`config.mk`:
```
export PLATFORM = ihp-sg13g2
export DESIGN_NAME = ram_port_arbiter
export DESIGN_NICKNAME = d
export VERILOG_FILES = /design/src/rtl/ram_port_arbiter.sv
export SDC_FILE = /design/constraint.sdc
export NUM_CORES = 1
export LEC_CHECK = 0
export BUFFER_PORTS_ARGS = -buffer_cell sg13g2_buf_2
export CAP_MARGIN = 0
export CORE_MARGIN = 20
export CORE_UTILIZATION = 39
export DETAILED_ROUTE_END_ITERATION = 12
export PLACE_DENSITY = 0.9
export SLEW_MARGIN = 20
export SYNTH_ARGS = -nofsm -noshare
export SYNTH_HDL_FRONTEND = slang
export SYNTH_SLANG_ARGS = --single-unit
```
`constraint.sdc`:
```
create_clock -name clk -period 1.1 [get_ports clk]
set_clock_uncertainty 0.05 [all_clocks]
set_input_delay 0.055 -clock clk [delete_from_list [all_inputs] [get_ports clk]]
set_output_delay 0.055 -clock clk [all_outputs]
set_load 0.01 [all_outputs]
```
`src/rtl/ram_port_arbiter.sv`:
```
// ram_port_arbiter
//   Two-master arbiter in front of one port of a dual-port RAM with a 1-cycle
//   registered read. Master 0 is the CPU load/store path. Master 1 is a
//   secondary agent such as DMA, a loader or a video fetch unit.
//   The RAM picks its output bank from the *live* address MSB. While a read
//   response is on ram_q, the address bus must therefore stay in the bank of
//   that read.
//
//   Ports:
//     clk, reset           clock, synchronous active-high reset
//     mN_req/we/addr/wdata master N request (held until mN_gnt)
//     mN_gnt               combinational accept strobe
//     mN_rvalid/rdata      read response, exactly one cycle after accept
//     ram_addr/data/we     drive to the RAM port
//     ram_q                registered read data from the RAM
//
//   Build option:
//     ARB_ROUND_ROBIN_EN   defined  : round-robin on contention (last_grant)
//                          undefined: fixed priority, master 0 wins
module ram_port_arbiter #(
  parameter int DATA_WIDTH = 16,
  parameter int ADDR_WIDTH = 10
) (
  input  logic                  clk,
  input  logic                  reset,
  input  logic                  m0_req,
  input  logic                  m0_we,
  input  logic [ADDR_WIDTH-1:0] m0_addr,
  input  logic [DATA_WIDTH-1:0] m0_wdata,
  output logic                  m0_gnt,
  output logic                  m0_rvalid,
  output logic [DATA_WIDTH-1:0] m0_rdata,
  input  logic                  m1_req,
  input  logic                  m1_we,
  input  logic [ADDR_WIDTH-1:0] m1_addr,
  input  logic [DATA_WIDTH-1:0] m1_wdata,
  output logic                  m1_gnt,
  output logic                  m1_rvalid,
  output logic [DATA_WIDTH-1:0] m1_rdata,
  output logic [ADDR_WIDTH-1:0] ram_addr,
  output logic [DATA_WIDTH-1:0] ram_data,
  output logic                  ram_we,
  input  logic [DATA_WIDTH-1:0] ram_q
);

  localparam int MSB = ADDR_WIDTH - 1;

  logic [ADDR_WIDTH-1:0] held_addr;   // address of last accepted access
  logic                  rd_pend;     // a read response is on ram_q this cycle
  logic                  haz0, haz1;
  logic                  elig0, elig1;

`ifdef ARB_ROUND_ROBIN_EN
  logic                  last_grant;  // 0 = M0, 1 = M1
`endif

  // The rvalid registers double as the pending-read flag.
  assign rd_pend = m0_rvalid | m1_rvalid;

  // A request that would move the live bank away from the in-flight read
  // would corrupt its data, so it is held off for a cycle.
  assign haz0  = rd_pend & (m0_addr[MSB] != held_addr[MSB]);
  assign haz1  = rd_pend & (m1_addr[MSB] != held_addr[MSB]);
  assign elig0 = m0_req & ~haz0 & ~reset;
  assign elig1 = m1_req & ~haz1 & ~reset;

`ifdef ARB_ROUND_ROBIN_EN
  // On contention, the master that did not win last time wins now. A
  // hazard-stalled master is not eligible, so it does not update last_grant
  // and keeps its turn.
  assign m0_gnt = elig0 & (~elig1 | last_grant);
  assign m1_gnt = elig1 & (~elig0 | ~last_grant);
`else
  assign m0_gnt = elig0;
  assign m1_gnt = elig1 & ~elig0;
`endif

  // RAM drive. When idle, hold the last address so the bank select stays on
  // the bank of any outstanding read.
  always_comb begin
    ram_addr = held_addr;
    ram_data = '0;
    ram_we   = 1'b0;
    if (m0_gnt) begin
      ram_addr = m0_addr;
      ram_data = m0_wdata;
      ram_we   = m0_we;
    end else if (m1_gnt) begin
      ram_addr = m1_addr;
      ram_data = m1_wdata;
      ram_we   = m1_we;
    end
  end

  assign m0_rdata = m0_rvalid ? ram_q : '0;
  assign m1_rdata = m1_rvalid ? ram_q : '0;

  always_ff @(posedge clk) begin
    if (reset) begin
      held_addr  <= '0;
      m0_rvalid  <= 1'b0;
      m1_rvalid  <= 1'b0;
`ifdef ARB_ROUND_ROBIN_EN
      last_grant <= 1'b1;
`endif
    end else begin
      m0_rvalid <= m0_gnt & ~m0_we;
      m1_rvalid <= m1_gnt & ~m1_we;
      if (m0_gnt | m1_gnt)
        held_addr <= ram_addr;
`ifdef ARB_ROUND_ROBIN_EN
      if (m0_gnt)
        last_grant <= 1'b0;
      else if (m1_gnt)
        last_grant <= 1'b1;
`endif
    end
  end

endmodule

```
`ihp-sg13g2_excerpts/config.mk`:
```
# Excerpt of ihp-sg13g2/config.mk
# The design's config.mk overrides what is set with ?=.
export DONT_USE_CELLS += \
sg13g2_lgcp_1 \
sg13g2_sighold \
sg13g2_slgcp_1 \
sg13g2_dfrbp_2
export CORE_MARGIN ?= 17.5
export PLACE_DENSITY ?= 0.65
export MIN_ROUTING_LAYER    ?= Metal2
export MAX_ROUTING_LAYER    ?= Metal5
```
`ihp-sg13g2_excerpts/tech.lef`:
```
# Excerpt of ihp-sg13g2/lef/sg13g2_tech.lef
LAYER Metal1
  TYPE ROUTING ;
  DIRECTION HORIZONTAL ;
  PITCH 0.42 ;
  WIDTH 0.16 ;
END Metal1
LAYER Metal2
  TYPE ROUTING ;
  DIRECTION VERTICAL ;
  PITCH 0.48 ;
  WIDTH 0.20 ;
END Metal2
LAYER Metal3
  TYPE ROUTING ;
  DIRECTION HORIZONTAL ;
  PITCH 0.42 ;
  WIDTH 0.20 ;
END Metal3
LAYER Metal4
  TYPE ROUTING ;
  DIRECTION VERTICAL ;
  PITCH 0.48 ;
  WIDTH 0.20 ;
END Metal4
LAYER Metal5
  TYPE ROUTING ;
  DIRECTION HORIZONTAL ;
  PITCH 0.42 ;
  WIDTH 0.20 ;
END Metal5
# Excerpt of ihp-sg13g2/lef/sg13g2_stdcell.lef
SITE CoreSite
  CLASS CORE ;
  SIZE 0.48 BY 3.78 ;
END CoreSite
```
`ihp-sg13g2_excerpts/setRC.tcl`:
```
# Excerpt of ihp-sg13g2/setRC.tcl
# kohm/um and pF/um, for estimates until the routed wires are extracted.
set_layer_rc -layer Metal2 -resistance 2.53519E-03 -capacitance 1.69121E-04
set_layer_rc -layer Metal3 -resistance 1.54329E-03 -capacitance 1.82832E-04
set_layer_rc -layer Metal4 -resistance 6.31424E-04 -capacitance 1.66454E-04
set_layer_rc -layer Metal5 -resistance 6.84051E-04 -capacitance 8.57431E-05
set_wire_rc -signal -resistance 2.07259E-03 -capacitance 1.73072E-04
set_wire_rc -clock -resistance 2.48603E-03 -capacitance 1.44812E-04
```
`ihp-sg13g2_excerpts/cells.lib`:
```
/* An excerpt, not the whole library; the values are those that the flow read. Cells: for some kinds
   of gate, the type with the most instances after synthesis of run 1. It also covers part of the
   worst setup path after layout of run 1. Some of that path's arcs have their delay table, with
   only the index points near the path's slews and loads. Where several tables fit an arc's edges,
   the slowest sets its delay; tables that set no delay on this path are left out. Everything else
   is left out. */
/* ihp-sg13g2/lib/sg13g2_stdcell_typ_1p20V_25C.lib */
library (sg13g2_stdcell_typ_1p20V_25C) {
  delay_model : table_lookup;
  capacitive_load_unit (1,pf);
  leakage_power_unit : "1pW";
  time_unit : "1ns";
  voltage_unit : "1V";
  input_threshold_pct_fall : 50;
  input_threshold_pct_rise : 50;
  nom_temperature : 25;
  nom_voltage : 1.2;
  output_threshold_pct_fall : 50;
  output_threshold_pct_rise : 50;
  slew_lower_threshold_pct_fall : 20;
  slew_lower_threshold_pct_rise : 20;
  slew_upper_threshold_pct_fall : 80;
  slew_upper_threshold_pct_rise : 80;
  operating_conditions (sg13g2_stdcell_typ_1p20V_25C) {
    process : 1;
    temperature : 25;
    voltage : 1.2;
  }
  lu_table_template (TIMING_DELAY_7x7ds1) {
    variable_1 : input_net_transition;
    variable_2 : total_output_net_capacitance;
  }
  cell (sg13g2_a21oi_2) {
    area : 14.5152;
    pin (Y) {
      direction : "output";
      function : "!((A1*A2)+B1)";
      max_capacitance : 0.6;
      timing () {
        related_pin : "A1";
        timing_sense : negative_unate;
        timing_type : combinational;
        cell_rise (TIMING_DELAY_7x7ds1) {
          index_1 ("0.0186, 0.0966, 0.174");
          index_2 ("0.001, 0.0468, 0.078");
          values ( \
            "0.0426892, 0.17852, 0.269002", \
            "0.0672979, 0.210893, 0.301835", \
            "0.0802396, 0.238021, 0.330107" \
          );
        }
      }
    }
    pin (A1) {
      direction : "input";
      capacitance : 0.00581304;
      rise_capacitance : 0.00575811;
      fall_capacitance : 0.00586796;
    }
    pin (A2) {
      direction : "input";
      capacitance : 0.00608028;
      rise_capacitance : 0.00617136;
      fall_capacitance : 0.0059892;
    }
    pin (B1) {
      direction : "input";
      capacitance : 0.00564011;
      rise_capacitance : 0.00578165;
      fall_capacitance : 0.00549856;
    }
  }
  cell (sg13g2_and2_1) {
    area : 9.072;
    cell_leakage_power : 137.61;
    pin (X) {
      direction : "output";
      function : "(A*B)";
      max_capacitance : 0.3;
    }
    pin (A) {
      direction : "input";
      capacitance : 0.00254256;
      rise_capacitance : 0.00254437;
      fall_capacitance : 0.00254074;
    }
    pin (B) {
      direction : "input";
      capacitance : 0.00253612;
      rise_capacitance : 0.0025895;
      fall_capacitance : 0.00248274;
    }
  }
  cell (sg13g2_buf_4) {
    area : 14.5152;
    pin (X) {
      direction : "output";
      function : "A";
      max_capacitance : 1.2;
      timing () {
        related_pin : "A";
        timing_sense : positive_unate;
        timing_type : combinational;
        cell_rise (TIMING_DELAY_7x7ds1) {
          index_1 ("0.0186, 0.0966, 0.174");
          index_2 ("0.001, 0.0936, 0.156");
          values ( \
            "0.0708627, 0.146472, 0.190494", \
            "0.112562, 0.189354, 0.233147", \
            "0.142069, 0.221334, 0.264958" \
          );
        }
      }
    }
    pin (A) {
      direction : "input";
      capacitance : 0.00370215;
      rise_capacitance : 0.0038592;
      fall_capacitance : 0.00354511;
    }
  }
  cell (sg13g2_dfrbpq_2) {
    area : 50.8032;
    pin (Q) {
      direction : "output";
      function : "IQ";
      max_capacitance : 0.6;
      timing () {
        related_pin : "CLK";
        timing_sense : non_unate;
        timing_type : rising_edge;
        cell_fall (TIMING_DELAY_7x7ds1) {
          index_1 ("0.0186, 0.0966");
          index_2 ("0.001, 0.0468");
          values ( \
            "0.166796, 0.229169", \
            "0.204373, 0.266674" \
          );
        }
      }
    }
    pin (CLK) {
      direction : "input";
      capacitance : 0.00277906;
      rise_capacitance : 0.00297907;
      fall_capacitance : 0.00254571;
    }
    pin (D) {
      direction : "input";
      capacitance : 0.00142328;
      rise_capacitance : 0.00141333;
      fall_capacitance : 0.00143324;
    }
    pin (RESET_B) {
      direction : "input";
      capacitance : 0.00513072;
      rise_capacitance : 0.00514108;
      fall_capacitance : 0.00512209;
    }
    ff (IQ,IQN) {
      clear : "RESET_B'";
      clocked_on : "CLK";
      next_state : "D";
    }
  }
  cell (sg13g2_inv_1) {
    area : 5.4432;
    cell_leakage_power : 63.0032;
    pin (Y) {
      direction : "output";
      function : "!(A)";
      max_capacitance : 0.3;
    }
    pin (A) {
      direction : "input";
      capacitance : 0.00286745;
      rise_capacitance : 0.0029192;
      fall_capacitance : 0.00281571;
    }
  }
  cell (sg13g2_mux2_1) {
    area : 18.144;
    pin (X) {
      direction : "output";
      function : "(!S*A0)+(S*A1)";
      max_capacitance : 0.3;
      timing () {
        related_pin : "S";
        timing_sense : negative_unate;
        timing_type : combinational;
        when : "(A0 * !A1)";
        cell_fall (TIMING_DELAY_7x7ds1) {
          index_1 ("0.0186, 0.0966");
          index_2 ("0.001, 0.0234");
          values ( \
            "0.138607, 0.204684", \
            "0.171992, 0.237997" \
          );
        }
      }
    }
    pin (A0) {
      direction : "input";
      capacitance : 0.00278055;
      rise_capacitance : 0.00282301;
      fall_capacitance : 0.00273808;
    }
    pin (A1) {
      direction : "input";
      capacitance : 0.00288461;
      rise_capacitance : 0.0029269;
      fall_capacitance : 0.00284232;
    }
    pin (S) {
      direction : "input";
      capacitance : 0.00505031;
      rise_capacitance : 0.00509659;
      fall_capacitance : 0.00500403;
    }
  }
  cell (sg13g2_o21ai_1) {
    area : 9.072;
    cell_leakage_power : 126.64;
    pin (Y) {
      direction : "output";
      function : "!((A1+A2)*B1)";
      max_capacitance : 0.3;
      timing () {
        related_pin : "A2";
        timing_sense : negative_unate;
        timing_type : combinational;
        cell_rise (TIMING_DELAY_7x7ds1) {
          index_1 ("0.0186, 0.0966, 0.174");
          index_2 ("0.001, 0.0234");
          values ( \
            "0.0584838, 0.216364", \
            "0.0878974, 0.251992", \
            "0.108542, 0.286795" \
          );
        }
      }
    }
    pin (A1) {
      direction : "input";
      capacitance : 0.00337155;
      rise_capacitance : 0.00346418;
      fall_capacitance : 0.00327892;
    }
    pin (A2) {
      direction : "input";
      capacitance : 0.0033406;
      rise_capacitance : 0.00352754;
      fall_capacitance : 0.00315366;
    }
    pin (B1) {
      direction : "input";
      capacitance : 0.00320963;
      rise_capacitance : 0.00329962;
      fall_capacitance : 0.00311964;
    }
  }
  cell (sg13g2_xnor2_1) {
    area : 14.5152;
    pin (Y) {
      direction : "output";
      function : "!(A^B)";
      max_capacitance : 0.3;
      timing () {
        related_pin : "B";
        timing_sense : positive_unate;
        timing_type : combinational;
        when : "A";
        cell_fall (TIMING_DELAY_7x7ds1) {
          index_1 ("0.0186, 0.0966");
          index_2 ("0.001, 0.0234");
          values ( \
            "0.0719399, 0.16319", \
            "0.103958, 0.197621" \
          );
        }
      }
    }
    pin (A) {
      direction : "input";
      capacitance : 0.00562179;
      rise_capacitance : 0.00565498;
      fall_capacitance : 0.0055886;
    }
    pin (B) {
      direction : "input";
      capacitance : 0.00508831;
      rise_capacitance : 0.00510961;
      fall_capacitance : 0.00506701;
    }
  }
}
```
# Word level (Yosys, flattened, before mapping)
# Cells that the tools add are included.
# W data, S select, Z words.
# totals
ff_bits	12
input_bits	74
out_inout_bits	63
# op_classes
n_eq_ne	2
n_mux	8
bitwise	17
# ops
operator	count
$mux W16	4
$mux W10	2
$and A1 B1 Y1	9
$not A1 Y1	6
$mux W1	2
$ne A1 B1 Y1	2
$or A1 B1 Y1	2

# Depth between registers and ports, before layout
# Gate-level depths: netlist of run 1.
# logic_depth
ltp_word	9
ltp_mapped	8
ltp_nobuf	5

# Least setup slack after synthesis of run 1
# Ideal clock, no wire load.
# synth_timing
path_type	register to output
start	register m1_rvalid
end	output port ram_data[10]
arrival_time_ns	0.951
required_ns	0.995
path_slack_ns	0.044
stages_incl_launch_ff	9
path_buffers	4
path_cell_list	dfrbpq_1 > buf_8 > nor2_2 > o21ai_1 > buf_4 > nand2b_2 > buf_8 > buf_16 > o21ai_1
# synth_between
elab_chain_len	9
word_cells_on_any_way	13
cone_classes	mux: 2; bitwise: 11
# synth_rtl
item	line	source
start: declaration	38	output logic m1_rvalid,
start signal: assignment	108	m1_rvalid <= m1_gnt & ~m1_we;
$or A1 B1 Y1 (*)	58	assign rd_pend = m0_rvalid | m1_rvalid;
$and A1 B1 Y1	62	assign haz0 = rd_pend & (m0_addr[MSB] != held_addr[MSB]);
$not A1 Y1	64	assign elig0 = m0_req & ~haz0 & ~reset;
$and A1 B1 Y1 (2 in a row)	64	
$not A1 Y1	75	assign m1_gnt = elig1 & ~elig0;
$and A1 B1 Y1	75	
$mux W16	88	end else if (m1_gnt) begin
$mux W16 (*)	84	if (m0_gnt) begin
end: declaration	41	output logic [DATA_WIDTH-1:0] ram_data,
# Mark *: on every way between the ends. The rest lies on a longest branch, timed or not.

# Worst setup path after layout of run 1
# layout_timing
start	register held_addr[9]
end	output port ram_addr[2]
# layout_between
elab_chain_len	9
word_cells_on_any_way	14
cone_classes	eq/ne: 2; mux: 2; bitwise: 10
# layout_rtl
item	line	source
start: declaration	48	logic [ADDR_WIDTH-1:0] held_addr;
start signal: assignment	110	held_addr <= ram_addr;
$ne A1 B1 Y1	62	
$and A1 B1 Y1	62	
$not A1 Y1	64	
$and A1 B1 Y1 (2 in a row)	64	
$not A1 Y1	75	
$and A1 B1 Y1	75	
$mux W10	88	
$mux W10 (*)	84	
end: declaration	40	output logic [ADDR_WIDTH-1:0] ram_addr,
# Marked as above.

# The excerpt's cells in the synthesized netlist of run 1
# synth_cells_by_type
lib_cell	count	total_area_um2
inv_1	37	201.4
and2_1	32	290.3
o21ai_1	29	263.1
mux2_1	9	163.3
buf_4	2	29.0
xnor2_1	1	14.5
types not in the excerpt (18)	86	1286.4
total	196	2248.0

# Worst setup path after layout of run 1, arc by arc
# With extracted wires. A load is pins plus wire; the timer also models wire resistance, so a delay can differ from the table's value at that load.
# layout_path_start
path_type	register to output
launch_clock_arrival_ns	0.1690
# layout_path_arcs
lib_cell	pins	edge_in_out	input_wire_delay_ns	input_transition_ns	fanout	load_cap_pF	arc_delay_ns
dfrbpq_2	CLK to Q	rise to fall	0.0000	0.0438	3	0.0157	0.1989
xnor2_1	B to Y	fall to fall	0.0001	0.0370	1	0.0043	0.0930
o21ai_1	A2 to Y	fall to rise	0.0000	0.0462	3	0.0113	0.1424
buf_4	A to X	rise to rise	0.0001	0.1432	6	0.0447	0.1669
mux2_1	S to X	rise to fall	0.0008	0.0629	2	0.0124	0.1911
a21oi_2	A1 to Y	fall to rise	0.0002	0.0611	1	0.0056	0.0700
buf_2	A to X	rise to rise	0.0001	0.0513	1	0.0143	0.0921
# layout_capture
arrival_time_ns	1.1248
required_ns	0.9950
path_slack_ns	-0.1298

==> results.py, run 1 <==
metrics = {
    "outcome": {
        "status": "complete, but fails checks",
        "violations": "setup timing",
    },
    "die": {
        "num_tap_cells": 0,
        "rows": 19,
        "core-area_um2": 5410,
        "ios": 137,
        "initial_utilization_pct": 41.5,
        "die_h_um": 116,
        "die-area_um2": 13400,
        "die_w_um": 116,
    },
    "clocking": {
        "clkTransAtPathRegs_ns": 0.04,
        "insertion_delay_ns": 0.17,
        "cts.sink_count": 12,
        "cts_buffer_depth": 2,
        "root_buffer": "buf_4",
        "cts_buffers": 3,
        "htreeDepth": 1,
        "cts_tree": "built",
    },
    "synth": {
        "yosysTopAreaCell": "dfrbpq_1",
        "synth_top_area_share_pct": 26.2,
        "synthDistinctLibCells": 24,
        "yosys_warnings": 1,
        "syn_area_um2": 2250,
        "synth_seq_cells": 12,
        "synth.top_cells.by_area": "dfrbpq_1, and2_1, o21ai_1",
        "postSynthAreaPerCell_um2": 11.5,
        "ys_seq_area_share_pct": 26.2,
        "synthCells": 196,
    },
    "worst_hold_path": {
        "holdPathStages": 3,
        "hold_path_class": "in -> reg",
    },
    "power_and_ir_drop": {
        "power_per_cell_area_nw_per_um2": 337,
        "p_total_mw": 1.35,
        "vdd_drop_max_v": 0.0207,
        "p_leak_nw": 124,
    },
    "drt": {
        "drc": 0,
        "drt-vias-per-instance": 4.64,
        "final_antenna_net_count": 0,
        "drtIter0Drc": 84,
        "drt-pass1-iter-count": 4,
        "wl_mm": 8.57,
        "vias": 1740,
        "wl_per_cell_um": 22.9,
    },
    "worst_setup_path": {
        "startpoint_type": "register",
        "worstPathArrival_ns": 1.12,
        "endpoint_kind": "output pin",
        "path_max_fanout": 6,
        "path_class": "reg -> out",
        "worstPathRequired_ns": 1.00,
        "r2r_cells": 6,
    },
    "place": {
        "dpl.cell_count": 355,
        "dpl-instance-area_um2": 3600,
        "dpl_worst_slack_ns": 0.00557,
        "dp_hpwl_mm": 7.22,
        "gp_congestion": 0.658,
        "io_buffers": 136,
    },
    "timing": {
        "timing.final.crit_share_pct": 112,
        "whs_ns": 0.0675,
        "period_minus_slack_ns": 1.23,
        "maxSlewHeadroom_pct": 92.7,
        "rsz0062_at_grt": "yes",
        "drv_slew": 0,
        "drv_fanout": 0,
        "finalSetupViolCount": 32,
        "setup_ws_ns": -0.130,
        "fmax_ghz": 0.813,
        "tns_ns": -2.02,
        "worstMarginPinSlew_ns": 0.184,
        "final-hold-violation-count": 0,
    },
    "cells_and_area": {
        "diodes": 0,
        "fin_nets": 451,
        "instances_no_fill": 375,
        "final_cell_mix": "buf_2, inv_1, and2_1",
        "syn2layout_area_growth_pct": 78.0,
        "final_util_pct": 73.9,
        "drive_above_1_share_pct": 49.6,
        "seq_area_um2": 590,
        "final_common_cell": "buf_2",
        "multi_input_area_um2": 1370,
        "fillerInstances": 260,
        "final_area_um2": 4000,
    },
    "global_route": {
        "grt_start_max_net_pins": 9,
        "grt_pass1_wl_mm": 12.3,
        "grt_pass1_vias": 1737,
        "grt_overflow": 0,
        "grt_use_total_pct": 8.30,
        "antenna_found_initial": 0,
    },
    "run": {
        "drv_cap": 0,
    },
}
==> Yosys cell counts (all sizes together) <==
library cell  count
inv              38
a21oi            18
buf              12
nor2             14
tiehi             1
nand2b            4
dfrbpq           12
mux2              9
a22oi             1
o21ai            29
nand2            21
xor2              1
or2               1
a21o              1
and2             32
nor2b             1
xnor2             1
==> critical path, cell delays in order (launching register included) <==
cell and delay (ns):
dfrbpq_2 0.20, xnor2_1 0.09, o21ai_1 0.14, buf_4 0.17
mux2_1 0.19, a21oi_2 0.07, buf_2 0.09
==> power breakdown <==
part / switching [mW] / internal [mW]
Sequential: 0.00740 / 0.630
Combinational: 0.247 / 0.274
Clock: 0.0911 / 0.100
==> repair_timing <==
action                                 CTS  global route
resized for setup                       22            22
endpoints found under the hold margin    3             0
hold buffers                             3             0
setup buffers                           10             9
setup endpoints to repair               35            41
pin swaps                               13             6
==> sequential cells by signal, summed over array words and instances (netlist names) <==
name	flops
m0_rvalid	1
held_addr	10
m1_rvalid	1
==> per-layer routing <==
layer,global-route usage (%),routed length [um]
Metal2,20.6,4520
Metal3,13.5,3940
Metal4,0,110
Metal5,0,0
==> path summary, 6_finish.rpt <==
check,start,slack (ns),end
max,held_addr[9],-0.13,ram_addr[2]
min,m0_addr[1],0.07,held_addr[1]
max reg2reg,held_addr[9],-0.01,held_addr[8]
min reg2reg,held_addr[9],0.38,held_addr[9]
==> cells by family (layout without fill, tap and decap cells) <==
group	after synthesis	after routing	share of synthesized area [%]
AOI/OAI and AO/OA	49	49	20.0
xor gates and xnor gates	2	2	1.29
buffers and inverters	50	218	17.9
DFF	12	12	26.2
muxes	9	9	7.26
other	1	12	0.323
and+or+nand+nor	73	73	27.0
==> layout make-up <==
cell class	count	area share, %
clock buffers	3	1.09
flip-flops and latches	12	14.7
repair buffers	177	42.3
inverters	38	5.53
tie cells	12	2.18
multi-input cells	133	34.2
No activity file was read; power rests on OpenSTA's default activity.
==> inputs of run 2 (changes only) <==
SETUP_SLACK_MARGIN = 0.1   (was default)
==> run 2 against run 1 <==
The run still ends with setup timing unresolved. Power increased by 2.1%. Critical path depth increased by 1. Non-clock buffer count increased by 9. Via count rose by 4.3%. First-iteration DRC count is 98% higher. Global-route usage rose by 0.25 points.
==> results.py, run 2 (synthesized netlist as in run 1, its figures left out) <==
metrics = {
    "worst_setup_path": {
        "path_max_fanout": 6,
        "r2r_cells": 8,
        "startpoint_type": "register",
        "worstPathRequired_ns": 1.00,
        "worstPathArrival_ns": 1.13,
        "path_class": "reg -> out",
        "endpoint_kind": "output pin",
    },
    "outcome": {
        "status": "complete, but fails checks",
        "violations": "setup timing",
    },
    "global_route": {
        "grt_pass1_wl_mm": 12.5,
        "grt_overflow": 0,
        "grt_util_metal4_pct": 0.245,
        "use_metal2_pct": 22.9,
        "grt_start_max_net_pins": 9,
        "antenna_found_initial": 0,
        "busiest_layer": "Metal2",
        "use_metal3_pct": 12.4,
        "grt_use_total_pct": 8.54,
        "grt_pass1_vias": 1746,
    },
    "cells_and_area": {
        "final_area_um2": 4050,
        "final_cell_mix": "buf_2, inv_1, and2_1",
        "top_register": "held_addr",
        "multi_input_area_um2": 1330,
        "seq_area_um2": 593,
        "final_util_pct": 74.8,
        "reg_top3": "held_addr (10), m0_rvalid (1), m1_rvalid (1)",
        "drive_above_1_share_pct": 48.1,
        "fillerInstances": 283,
        "largest_reg_flops": 10,
        "final_common_cell": "buf_2",
        "fin_nets": 460,
        "diodes": 0,
        "syn2layout_area_growth_pct": 80.0,
    },
    "timing": {
        "finalSetupViolCount": 32,
        "tns_ns": -3.27,
        "timing.final.crit_share_pct": 112,
        "drv_slew": 0,
        "worstMarginPinSlew_ns": 0.169,
        "rsz0062_at_grt": "yes",
        "final-hold-violation-count": 0,
        "fmax_ghz": 0.810,
        "whs_ns": 0.0331,
        "drv_fanout": 0,
        "maxSlewHeadroom_pct": 93.3,
        "setup_ws_ns": -0.135,
        "period_minus_slack_ns": 1.23,
    },
    "worst_hold_path": {
        "holdPathStages": 3,
        "hold_path_class": "in -> reg",
    },
    "place": {
        "gp_congestion": 0.629,
        "dpl-instance-area_um2": 3600,
        "io_buffers": 136,
        "dp_hpwl_mm": 7.10,
    },
    "clocking": {
        "cts_tree": "built",
        "insertion_delay_ns": 0.17,
        "htreeDepth": 1,
        "cts_buffer_depth": 2,
        "cts_buffers": 3,
        "root_buffer": "buf_4",
        "clkTransAtPathRegs_ns": 0.05,
        "cts.sink_count": 12,
    },
    "drt": {
        "wl_per_cell_um": 22.8,
        "final_antenna_net_count": 0,
        "wl_mm": 8.76,
        "drc": 0,
        "routed-wl-metal3_mm": 3.58,
        "wl_metal2_mm": 4.90,
        "vias": 1815,
        "wl_metal4_um": 285,
        "drtIter0Drc": 166,
        "drt-pass1-iter-count": 4,
        "drt-vias-per-instance": 4.71,
    },
    "power_and_ir_drop": {
        "vdd_drop_max_v": 0.00349,
        "p_total_mw": 1.38,
        "p_leak_nw": 117,
        "power_per_cell_area_nw_per_um2": 340,
    },
    "die": {
        "die_h_um": 116,
        "rows": 19,
        "ios": 137,
        "die_w_um": 116,
        "initial_utilization_pct": 41.5,
        "die-area_um2": 13400,
        "core-area_um2": 5410,
        "num_tap_cells": 0,
    },
    "run": {
        "drv_cap": 0,
    },
}
==> run 2: cell count changes in the layout (fill, tap and decap cells not counted), moves of 2 or more <==
cell	before	now
a21oi_2	18	12
buf_1	20	26
a21oi_1	0	6
buf_2	144	147
nor2_1	12	9
nand2_2	4	0
dfrbpq_1	11	9
dfrbpq_2	1	3
nor2_2	2	5
nand2_1	17	21
==> run 2: repair_timing <==
action                                  4_1_cts  5_1_grt
hold buffers                                  3        0
setup buffers                                11       11
pin swaps                                    16        6
endpoints found under the setup margin       45       54
gates resized for setup                      22       20
endpoints found under the hold margin         3        0
==> run 2: worst paths after layout <==
path / from / end / slack (ns)
min reg2reg: held_addr[9] / held_addr[9] / 0.38
max: held_addr[9] / ram_addr[3] / -0.13
min: m0_addr[7] / held_addr[7] / 0.03
max reg2reg: held_addr[9] / held_addr[3] / -0.07
==> run 2: report_power, final <==
part	switching, mW	total, mW	internal, mW
clock	0.101	0.211	0.111
combinational	0.247	0.527	0.281
sequential	0.00825	0.639	0.630
total	0.355	1.38	1.02
==> run 2: critical path, stage by stage, from the launching register on <==
cell,delay (ns)
dfrbpq_2,0.21
xnor2_1,0.10
o21ai_1,0.09
buf_2,0.12
buf_8,0.09
mux2_1,0.18
a21oi_2,0.08
buf_2,0.09
==> run 2: routing by layer <==
| metal | vias up | part of all wire, % |
|---|---|---|
| Metal5 | - | 0 |
| Metal4 | 0 | 3.3 |
| Metal3 | 37 | 41 |
| Metal2 | 801 | 56 |
| Metal1 | 977 | - |
==> run 2: per-stage QoR <==
stage | cells | setup WS [ns]
5_1_grt | 385 | -0.210
3_5_place_dp | 356 | -0.0577
2_1_floorplan | 207 | 0.0631
6_report | 385 | -0.135
3_3_place_gp | 356 | -0.00808
4_1_cts | 374 | -0.145
==> run 2: area by class of cell <==
class	instances	area share, %
Sequential cell	12	14.7
Timing Repair Buffer	186	43.7
Multi-Input combinational cell	133	33.0
Tie cell	12	2.15
Inverter	38	5.25
Clock buffer	4	1.26
==> inputs of run 3 (changes only) <==
GPL_TIMING_DRIVEN = 0   (was default)
REMOVE_ABC_BUFFERS = 1   (was default)
==> run 3 against run 2 <==
The run still ends with setup timing unresolved. Critical endpoint is now ram_data[0]. Utilization rose by 3.3 points. Fmax fell by 11%. Setup slack got worse by 0.15 ns. Sequential share of layout area fell by 0.66 points. Non-clock buffer count rose by 5. Clock-buffer cell count fell by 1. Die area did not move. Cell count rose by 1.0%. Design area rose by 4.4%. Register-to-register slack got worse by 0.14 ns. Critical path depth rose by 2. Largest power group unchanged.
==> results.py, run 3 (synthesized netlist as in run 1, its figures left out) <==
metrics = {
    "drt": {
        "final_antenna_net_count": 0,
        "vias": 1840,
        "drt-vias-per-instance": 4.73,
        "drtIter0Drc": 92,
        "wl_per_cell_um": 23.4,
        "drc": 0,
        "drt-pass1-iter-count": 4,
        "wl_mm": 9.09,
    },
    "timing": {
        "drv_fanout": 0,
        "drv_slew": 0,
        "final-hold-violation-count": 0,
        "worstMarginPinSlew_ns": 0.194,
        "setup_ws_ns": -0.285,
        "fmax_ghz": 0.722,
        "rsz0062_at_grt": "yes",
        "tns_ns": -8.35,
        "maxSlewHeadroom_pct": 92.3,
        "finalSetupViolCount": 39,
        "timing.final.crit_share_pct": 126,
        "period_minus_slack_ns": 1.39,
    },
    "global_route": {
        "grt_pass1_vias": 1811,
        "grt_use_total_pct": 8.40,
        "grt_pass1_wl_mm": 12.5,
        "busiest_layer": "Metal2",
        "use_metal2_pct": 22.9,
        "grt_start_max_net_pins": 9,
        "grt_util_metal4_pct": 0,
        "grt_overflow": 0,
        "antenna_found_initial": 0,
        "use_metal3_pct": 12.1,
    },
    "worst_setup_path": {
        "path_class": "reg -> out",
        "cp-endpoint": "ram_data[0]",
        "cp.depth": 9,
        "r2r-start": "m1_rvalid",
        "startpoint_type": "register",
        "startpoint": "m1_rvalid",
        "worstPathRequired_ns": 1.00,
        "critPathBufInv": 5,
        "reg2reg_to": "held_addr[5]",
        "endpoint_kind": "output pin",
        "path_max_fanout": 8,
        "slowest_stage": "dfrbpq_2",
        "r2r_cells": 10,
        "slowest_delay_ns": 0.19,
        "crit_family": "buffers and inverters",
        "ff2ff_setup_slack_ns": -0.21,
        "path_cells": "buf_8, buf_16, nor2_2, o21ai_1, buf_4, nand2b_2, buf_8, o21ai_1, buf_2",
        "worstPathArrival_ns": 1.28,
    },
    "power_and_ir_drop": {
        "clkPwrFrac_pct": 13.7,
        "power_per_cell_area_nw_per_um2": 329,
        "p_total_mw": 1.39,
        "p_switching_mw": 0.352,
        "combPwrFrac_pct": 40.4,
        "seqPwrFrac_pct": 45.9,
        "sw_frac_of_total_pct": 25.4,
        "p_leak_nw": 115,
        "internal_power_mw": 1.04,
        "vdd_drop_max_v": 0.00224,
    },
    "die": {
        "initial_utilization_pct": 41.5,
        "rows": 19,
        "die_h_um": 116,
        "ios": 137,
        "die_w_um": 116,
        "core-area_um2": 5410,
        "num_tap_cells": 0,
        "die-area_um2": 13400,
    },
    "place": {
        "gp_congestion": 0.617,
        "io_buffers": 136,
        "dp_hpwl_mm": 6.86,
    },
    "clocking": {
        "root_buffer": "buf_4",
        "htreeDepth": 1,
        "cts.sink_count": 12,
        "cts_buffers": 3,
        "insertion_delay_ns": 0.17,
        "clkTransAtPathRegs_ns": 0.05,
        "cts_tree": "built",
        "cts_buffer_depth": 2,
    },
    "cells_and_area": {
        "seq_area_um2": 591,
        "drive_above_1_share_pct": 47.3,
        "fin_nets": 465,
        "largest_reg_flops": 10,
        "syn2layout_area_growth_pct": 87.9,
        "top_register": "held_addr",
        "multi_input_area_um2": 1340,
        "diodes": 0,
        "final_cell_mix": "buf_2, inv_1, and2_1, buf_1, o21ai_1",
        "reg_top3": "held_addr (10), m0_rvalid (1), m1_rvalid (1)",
        "fillerInstances": 246,
        "final_common_cell": "buf_2",
    },
    "worst_hold_path": {
        "hold_start": "m0_addr[2]",
        "hold_path_class": "in -> reg",
    },
    "outcome": {
        "violations": "setup timing",
        "status": "complete, but fails checks",
    },
    "run": {
        "drv_cap": 0,
    },
}
-- run 3: changes by cell type in the layout (fill, tap and decap cells not counted), moves of 2 or more --
cell     change
a21oi_2      +2
buf_16       +3
buf_8        +3
buf_4        -3
buf_1        +6
a21oi_1      -2
buf_2        -5
-- run 3: cell type report --
| class | count | share of cell area (%) |
|---|---|---|
| flip-flops and latches | 12 | 14.0 |
| repair buffers | 191 | 45.9 |
| multi-input cells | 133 | 31.8 |
| tie cells | 12 | 2.06 |
| clock buffers | 3 | 1.03 |
| inverters | 38 | 5.24 |
-- run 3: power groups by stage --
stage	registers, mW	logic (mW)	clock network [mW]
global route	0.638	0.605	0.209
finish	0.637	0.561	0.190
detailed placement	0.643	0.417	0
floorplan	0.647	0.181	0
CTS	0.636	0.513	0.196
global placement	0.649	0.387	0
-- run 3: repair_timing --
item / in CTS / in global routing
setup buffers: 21 / 13
endpoints found under the setup margin: 40 / 39
hold buffers: 3 / 0
hold endpoints to repair: 3 / 0
pin swaps: 15 / 4
gates resized for setup: 48 / 17
-- run 3: worst min path at each step --
stage,cells after the start,to
floorplan,1,held_addr[9]
global placement,2,m0_rvalid
detailed placement,2,m0_rvalid
CTS,3,held_addr[2]
global route,3,held_addr[2]
finish,3,held_addr[2]
-- run 3: layer usage --
layer	vias to the layer above	routed length [um]
Metal1	985	-
Metal2	823	5490
Metal3	32	3460
Metal4	0	143
Metal5	-	0
-- run 3: through the flow --
| stage | instance area, um2 | hold slack [ns] | worst slack (ns) | instances | utilization [%] |
|---|---|---|---|---|---|
| 2_1_floorplan | 2130 | 0.0609 | -0.463 | 195 | - |
| 3_3_place_gp | 3370 | 0.129 | -0.843 | 331 | 62.2 |
| 3_5_place_dp | 3510 | 0.131 | -0.700 | 350 | 64.8 |
| 4_1_cts | 4050 | 0.0408 | -0.269 | 376 | 74.8 |
| 5_1_grt | 4220 | 0.0494 | -0.378 | 389 | 78.0 |
| 6_report | 4220 | 0.0481 | -0.285 | 389 | 78.0 |
-- run 3: worst reg2reg max path: cells and delay by family, from the launching register on --
family | cells | stage delay, ns
buffers and inverters | 6 | 0.51
multiplexers | 1 | 0.18
AO/OA/AOI/OAI | 2 | 0.20
AND/OR/NAND/NOR | 1 | 0.04
flip-flops | 1 | 0.20
